[config.mk]
export PLATFORM = asap7
export DESIGN_NAME = led_arbiter
export DESIGN_NICKNAME = d
export VERILOG_FILES = /design/src/rtl/led_arbiter.sv
export SDC_FILE = /design/constraint.sdc
export NUM_CORES = 1
export LEC_CHECK = 0
export ABC_CLOCK_PERIOD_IN_PS = 320
export BUFFER_PORTS_ARGS = -buffer_cell BUFx3_ASAP7_75t_R
export CORE_ASPECT_RATIO = 0.7
export CORE_MARGIN = 2
export CORE_UTILIZATION = 36
export CORNER = BC
export CTS_CLUSTER_SIZE = 10
export DETAILED_ROUTE_END_ITERATION = 10
export PLACE_DENSITY = 0.64
export SYNTH_ARGS = -nofsm -noshare
export SYNTH_HDL_FRONTEND = slang
export SYNTH_SLANG_ARGS = --single-unit
[constraint.sdc]
# times in ps, capacitances in fF
create_clock -name clock -period 320 [get_ports clock]
set_clock_uncertainty 20 [all_clocks]
set_input_delay 16 -clock clock [delete_from_list [all_inputs] [get_ports clock]]
set_output_delay 16 -clock clock [all_outputs]
set_load 5 [all_outputs]
[src/rtl/led_arbiter.sv]
// Front-panel LED bank arbiter: round-robin sharing of the 8-bit LED bank between four
// status sources and the idle pattern. Define LED_FLASH_EN to add an all-on tick on every source change.
module led_arbiter #(
    parameter int unsigned MXPRE = 21,
    parameter int unsigned HOLD  = 4
) (
    input  logic        clock,
    input  logic        reset,
    input  logic [7:0]  idle_pat,
    input  logic [3:0]  req,
    input  logic [31:0] dat,
    output logic [3:0]  gnt,
    output logic        busy,
    output logic        tick,
    output logic [7:0]  q
);

    localparam int unsigned HOLD_EFF = (HOLD == 0) ? 1 : HOLD;
    localparam logic [3:0]  HOLD_LD  = 4'(HOLD_EFF);

`ifdef LED_FLASH_EN
    typedef enum logic [1:0] {IDLE, GRANT, FLASH} state_t;
`else
    typedef enum logic [1:0] {IDLE, GRANT} state_t;
`endif

    state_t           state;
    logic [MXPRE-1:0] pre;
    logic [1:0]       ptr;
    logic [1:0]       sel;
    logic [3:0]       hcnt;
    logic [7:0]       latch;
    logic [1:0]       win;
    logic             any;
    logic [7:0]       sel_dat;
    logic             cur_req;

    // Visual-rate prescaler; tick marks the clock on which decisions are taken.
    always_ff @(posedge clock or posedge reset) begin
        if (reset) begin
            pre  <= '0;
            tick <= 1'b0;
        end else begin
            pre  <= pre + 1'b1;
            tick <= (pre == '1);
        end
    end

    // Round-robin search starting just after the last granted index.
    always_comb begin
        logic found;
        found = 1'b0;
        win   = ptr;
        for (int unsigned i = 1; i <= 4; i++) begin
            if (!found && req[ptr + 2'(i)]) begin
                win   = ptr + 2'(i);
                found = 1'b1;
            end
        end
    end

    assign any     = |req;
    assign sel_dat = dat[{sel, 3'b000} +: 8];
    assign cur_req = req[sel];

    always_ff @(posedge clock or posedge reset) begin
        if (reset) begin
            state <= IDLE;
            sel   <= 2'd0;
            ptr   <= 2'd3;
            hcnt  <= 4'd0;
            latch <= 8'h00;
            q     <= 8'h00;
            gnt   <= 4'b0000;
            busy  <= 1'b0;
        end else begin
            case (state)
                IDLE: begin
                    q <= idle_pat;
                    if (tick && any) begin
                        sel   <= win;
                        ptr   <= win;
                        hcnt  <= HOLD_LD;
                        gnt   <= 4'b0001 << win;
                        busy  <= 1'b1;
`ifdef LED_FLASH_EN
                        state <= FLASH;
`else
                        state <= GRANT;
`endif
                    end
                end
                GRANT: begin
                    // The latch freezes once the granted source drops its request.
                    if (cur_req) begin
                        latch <= sel_dat;
                        q     <= sel_dat;
                    end else begin
                        q     <= latch;
                    end
                    if (tick) begin
                        if (hcnt > 4'd1) begin
                            hcnt <= hcnt - 4'd1;
                        end else if (!any) begin
                            hcnt  <= 4'd0;
                            gnt   <= 4'b0000;
                            busy  <= 1'b0;
                            state <= IDLE;
                        end else begin
                            sel  <= win;
                            ptr  <= win;
                            hcnt <= HOLD_LD;
                            gnt  <= 4'b0001 << win;
`ifdef LED_FLASH_EN
                            if (win != sel) state <= FLASH;
`endif
                        end
                    end
                end
`ifdef LED_FLASH_EN
                FLASH: begin
                    q <= 8'hFF;
                    if (cur_req) latch <= sel_dat;
                    if (tick) state <= GRANT;
                end
`endif
                default: state <= IDLE;
            endcase
        end
    end

endmodule

==> results of run 1 <==
## cells in the final DEF (no fill, tap or decap)
cell type	count
NOR3x1	1
OR2x2	3
BUFx4	5
AND2x2	9
INVx1	38
AND3x1	1
NAND3x1	2
NOR2x1	18
OA31x2	8
OR4x1	7
XOR2x2	14
AND4x1	2
AO21x1	19
OAI22x1	1
TIEHIx1	51
DFFASRHQNx1	51
BUFx2	70
OR3x1	9
INVx3	2
AOI21x1	13
NAND2x1	13
AO32x1	3
AOI211x1	8
OAI21x1	9
INVx2	1
BUFx3	62
AO31x2	1
OA21x2	6
CKINVDCx6p67	1
OA211x2	22
OR5x1	3
## power by group
group          internal, mW  total [mW]  switching (mW)  leakage, nW
registers             0.164       0.164        0.000554         5.74
clock network        0.0453       0.131          0.0860        0.594
logic                0.0381      0.0727          0.0347         23.4
total                 0.247       0.368           0.121         29.7
## worst max-delay path, delay by kind of cell, from the launching register on
kind                   cells  cell delay (ps)
and+or+nand+nor            1               66
AOI/OAI and AO/OA          2               79
buffers and inverters      2               40
DFF                        1               66
## per-layer routing
metal / part of all wire / track usage
M2: 0.41 / 0.121
M7: 0 / 0
M6: 0 / 0
M5: 0.026 / 0.0109
M3: 0.42 / 0.0814
M4: 0.14 / 0.0312
## sequential cells by signal (all words and copies together) (netlist names)
register,cells
hcnt,4
busy,1
q,8
ptr,2
sel,2
latch,8
gnt,4
tick,1
pre,21
## kinds of logic after synthesis
kind of cell	synth area share
simple gates	0.151
compound gates	0.266
other cells	0.00103
buf+inv	0.0729
xor+xnor	0.0530
flops	0.456
## worst max-delay path by stage
stage	startpoint	to	slack (ps)	cells after the start
final	sel[1]	q[6]	43	5
after global routing	sel[1]	q[6]	33	5
after CTS	sel[1]	q[5]	43	5
after detailed placement	sel[1]	q[7]	62	4
after global placement	sel[1]	q[0]	65	4
after floorplan	pre[0]	pre[15]	86	5
## through the flow
step	total power [mW]	cell area, um2	hold WS, ps	instances
floorplan	0.199	44.6	-1.82	330
global placement	0.223	50.5	10.2	441
detailed placement	0.224	50.5	10.1	441
CTS	0.371	56.7	0.101	519
global route	0.382	56.7	0.982	519
finish	0.368	56.7	1.32	519
## cell type report
type	count	area, um2
clock inverter	3	0.496
fill	599	58.3
sequential	51	19.3
clock buffer	5	0.510
inverter	39	1.72
tie	51	2.23
tap	66	1.92
multi-input combinational	172	19.9
timing repair buffer	132	10.5
==> summary.md, run 1 <==
| Metric | Value |
|---|---|
| Outcome | `finished clean` |
| FP Rows | `33` |
| Hold-critical path endpoint | `latch[4]` |
| Final nets | `about 500` |
| Crit-path max cell delay | `around 66 ps` |
| Die span in y | `13.1 um` |
| Setup TNS | `0 ps` |
| Post-route setup slack | `roughly 43 ps` |
| Post-CTS Resized | `0` |
| Average size of a mapped cell | `0.151 um2` |
| Crit path DAT | `between 200 and 300 ps` |
| Ant diodes | `0` |
| Fin. Hold Viols | `0` |
| Critical Path Slowest Stage Cell | `NOR3x1` |
| Hold Crit Class | `input pin to flop` |
| Synthesized cell area | `about 42 um2` |
| Reg-to-Reg Start | `sel[1]` |
| Ratio of cells with drive above 1 in the final layout | `0.450` |
| I/O Buffers | `between 50 and 60` |
| CTS tree | `done` |
| Unrepaired setup endpoints after global routing | `false` |
| H-tree depth | `2` |
| PD cells | `6500 nW/um2` |
| Clock buffer depth | `2` |
| Max_slew headroom | `0.583` |
| Grt total ovfl | `0` |
| Post-CTS setup buffers | `0` |
| Max Clock Freq | `3610 MHz` |
| Total global-route track usage | `0.0496` |
| Clk sinks | `between 50 and 60` |
| Setup-failing EPs final | `0` |
| Wl on M2 | `364 um` |
| Required @ worst endpoint | `~340 ps` |
| Register area share after synthesis | `0.456` |
| Primary FF master, synth | `DFFASRHQNx1` |
| Number of buffers created by CTS | `5` |
| Crit share post-route | `0.865` |
| Skew-Pair Late Insertion Delay | `approximately 45 ps` |
| First-pass GRT wire length | `between 1000 and 1500 um` |
| Max cap viols | `0` |
| DIE AREA | `~220 um2` |
| R2R depth | `5` |
| Minimum clock period | `277 ps` |
| Leakage power total | `a little under 30 nW` |
| Yosys top cell area share | `0.456` |
| Crit Path Max Fanout | `17` |
| Routed WL | `~880 um` |
| Drt drc | `0` |
| Gate Count Post-Synth | `280` |
| Top cells by count, synth | `DFFASRHQNx1 (51), INVx1 (38), OA211x2 (22)` |
| Most common cell in the netlist | `DFFASRHQNx1` |
| Initial drt markers | `77` |
| Pre-CTS setup slack | `slightly above 60 ps` |
| Post-DRT Antenna Nets | `0` |
| Final GP Congestion | `approximately 0.55` |
| Layout area overhead | `33.7%` |
| # IOs | `60` |
| Vias per inst | `6.07` |
| WL M4 | `around 130 um` |
| Synth warnings | `1` |
| Core Box Area | `approximately 110 um2` |
| Vias | `between 3000 and 4000` |
| Fin util | `0.493` |
| Hold-critical path depth | `6` |
| Asr flop ratio synth | `1.00` |
| Root buf cell | `BUFx4` |
| Largest net degree at the start of global routing | `33` |
| Initial Utilization | `0.369` |
| Clock transition at the registers of the reported paths | `between 20 and 25 ps` |
| Flop-to-flop setup slack | `43 ps` |
| Slew Limit Fails | `0` |
| Vias in the first global route | `2928` |
| Seq cells post-synth | `about 50` |
| Worst r2r dst | `q[6]` |
| Synth unique cells | `29` |
| HPWL after detailed placement | `between 600 and 700 um` |
| Yosys top cell by area | `DFFASRHQNx1` |
| Worst-Margin Slew | `roughly 130 ps` |
| Critical path endpoint category | `flop` |
| Cts hold-fix bufs | `70` |
| DRT Pass-1 Iters | `4` |
| Main area contributors after synthesis | `DFFASRHQNx1 (46%), OA211x2 (6.1%), XOR2x2 (5.3%)` |
| Worst hold start | `dat[20]` |
| Worst-path cell chain | `INVx2, OA211x2, NOR3x1, AOI211x1, BUFx2` |
| Peak supply drop | `2330 uV` |
| Critical path launch point type | `flop` |
| Kind of critical path | `flop to flop` |
| DR WL M3 | `roughly 370 um` |
| Chip Width | `17.0 um` |
| Routed WL per cell | `1.69 um` |
Note: power is estimated with default switching activity, not from simulation.
==> inputs of run 2 (changes only) <==
- ABC_CLOCK_PERIOD_IN_PS: 320 -> 335
- PLACE_DENSITY: 0.64 -> 0.56
- clock period: 320 -> 335 ps (I/O delays scaled with it)
==> summary.md, run 2 (same netlist as run 1, synthesis figures left out) <==
| Metric | Value |
|---|---|
| Skew-Pair Late Insertion Delay | `43 ps (-2 ps)` |
| Worst r2r dst | `q[3]` |
| Critical path launch point type | `flop` |
| Crit path DAT | `307 ps (+9 ps)` |
| Ratio of cells with drive above 1 in the final layout | `0.449 (-0.00122)` |
| Setup-failing EPs final | `0 (unchanged)` |
| I/O Buffers | `59 (unchanged)` |
| Worst-Margin Slew | `133 ps (-0.676 ps)` |
| Vias in the first global route | `3037 (+3.7%)` |
| Post-CTS setup buffers | `0 (unchanged)` |
| Initial Utilization | `0.369 (unchanged)` |
| Clock buffer depth | `2 (unchanged)` |
| CP bufs+invs | `2 (unchanged)` |
| Vias per inst | `6.06 (-0.22%)` |
| Most frequent cells in the layout | `BUFx2 (69), BUFx3 (63), DFFASRHQNx1 (51), TIEHIx1 (51), INVx1 (38)` |
| Unrepaired setup endpoints after global routing | `false` |
| Routed WL per cell | `1.71 um (+0.88%)` |
| Grt total ovfl | `0 (unchanged)` |
| DIE AREA | `222 um2 (unchanged)` |
| Wl on M2 | `334 um (-8.2%)` |
| Max Clock Freq | `3510 MHz (-2.8%)` |
| Worst-path cell chain | `INVx2, OA211x2, NOR3x1, AOI211x1, BUFx2` |
| Final GP Congestion | `0.539 (-1.5%)` |
| Placed cell count | `442 (+0.23%)` |
| Slew Limit Fails | `0 (unchanged)` |
| Clk sinks | `51 (unchanged)` |
| First-pass GRT wire length | `1440 um (+1.1%)` |
| Max reg flops | `21 (unchanged)` |
| Critical Path Stages | `5 (unchanged)` |
| Outcome | `finished clean` |
| Kind of critical path | `flop to flop` |
| Die span in y | `13.1 um (unchanged)` |
| Finished Cell Area | `56.5 um2 (-0.23%)` |
| Crit share post-route | `0.850 (-0.0148)` |
| Peak supply drop | `1880 uV (-19%)` |
| CP Capture Point | `q[3]` |
| Post-placement cell area | `50.6 um2 (+0.17%)` |
| FP Rows | `33 (unchanged)` |
| Vias | `3138 (-0.41%)` |
| Fill cells | `601 (+0.33%)` |
| Max cap viols | `0 (unchanged)` |
| Leakage power total | `29.8 nW (+0.31%)` |
| Flop-to-flop setup slack | `50 ps (+7 ps)` |
| WL M4 | `84 um (-33%)` |
| Crit Path Max Fanout | `17 (unchanged)` |
| Critical Path Slowest Stage Cell | `NOR3x1` |
| R2R depth | `5 (unchanged)` |
| Post-DRT Antenna Nets | `0 (unchanged)` |
| # IOs | `60 (unchanged)` |
| Critical path endpoint category | `flop` |
| Max_slew headroom | `0.585 (+0.00211)` |
| HPWL after detailed placement | `646 um (-0.34%)` |
| Reg-to-Reg Start | `sel[1]` |
| CTS tree | `done` |
| Layout area overhead | `33.4%` |
| Setup TNS | `0 ps (unchanged)` |
| Launch point of the worst path | `sel[1]` |
| H-tree depth | `2 (unchanged)` |
| Initial drt markers | `101 (+31%)` |
| Drt drc | `0 (unchanged)` |
| DRT Pass-1 Iters | `3 (-1)` |
| Core Box Area | `115 um2 (unchanged)` |
| Root buf cell | `BUFx4` |
| Required @ worst endpoint | `358 ps (+16 ps)` |
| Largest net degree at the start of global routing | `33 (unchanged)` |
| Hold Crit Class | `input pin to flop` |
| Minimum clock period | `285 ps (+8.01 ps)` |
| Delay-heaviest family, CP | `compound AO/OA/AOI/OAI gates` |
| Biggest regs | `pre x21, latch x8, q x8` |
| DR WL M3 | `419 um (+15%)` |
| Ant diodes | `0 (unchanged)` |
| Clock transition at the registers of the reported paths | `22 ps (about the same)` |
| Crit-path max cell delay | `67 ps (about the same)` |
| Non-filler cells, final | `518 (-0.19%)` |
| Chip Width | `17.0 um (unchanged)` |
| Largest register by flop count | `pre` |
| Commonest non-fill, non-tap cell in the layout | `BUFx2` |
| Routed WL | `884 um (+0.68%)` |
| Number of buffers created by CTS | `5 (unchanged)` |
| PD cells | `6410 nW/um2 (-1.3%)` |
| Final nets | `497 (-0.20%)` |
| Fin. Hold Viols | `0 (unchanged)` |
| Total global-route track usage | `0.0502 (+0.000636)` |
==> run 2: final cells by class <==
type,count,area (um2),share of cell area
Sequential cell,51,19.3,0.342
Tap cell,66,1.92,0.0340
Clock buffer,8,0.933,0.0165
Multi-Input combinational cell,172,19.9,0.352
Tie cell,51,2.23,0.0395
Timing Repair Buffer,131,10.5,0.185
Inverter,39,1.72,0.0304
==> run 2: per-stage QoR <==
step | util | hold WS (ps) | power, mW | setup WS (ps)
4_1_cts | 0.492 | 1.85 | 0.367 | 53.8
5_1_grt | 0.492 | 2.37 | 0.377 | 38.3
6_report | 0.492 | 2.22 | 0.363 | 50.1
2_1_floorplan | - | -1.07 | 0.190 | 101
3_5_place_dp | 0.440 | 10.8 | 0.214 | 73.4
3_3_place_gp | 0.440 | 10.9 | 0.214 | 75.8
==> run 2: worst min path at each step <==
| stage | slack [ps] | to | cells after the start | startpoint |
|---|---|---|---|---|
| floorplan | -1 | q[0] | 2 | idle_pat[0] |
| global placement | 11 | q[7] | 3 | idle_pat[7] |
| detailed placement | 11 | q[7] | 3 | idle_pat[7] |
| CTS | 2 | latch[7] | 6 | dat[31] |
| global route | 2 | latch[4] | 6 | dat[28] |
| finish | 2 | latch[4] | 6 | dat[20] |
==> run 2: what timing repair did <==
item                      CTS  global route
hold buffers               68             0
hold endpoints to repair   34             0
gates resized for setup     0             0
==> run 2: power by group <==
group	leakage [nW]	switching [mW]	internal [mW]
sequential	5.74	0.000603	0.156
clock	0.728	0.0699	0.0665
combinational	23.3	0.0329	0.0362
total	29.8	0.103	0.259
==> run 2: worst min-delay path: stages <==
cell,delay (ps)
BUFx3,10
NAND2x1,5
OA211x2,16
AO21x1,13
BUFx2,14
AOI21x1,6
==> run 2: metal layers <==
layer | GRT usage | part of all wire | vias to the layer above
M7 | 0 | 0 | -
M6 | 0 | 0 | 0
M5 | 0.0181 | 0.051 | 0
M4 | 0.0200 | 0.095 | 47
M3 | 0.0981 | 0.47 | 155
M2 | 0.109 | 0.38 | 1687
M1 | - | - | 1249
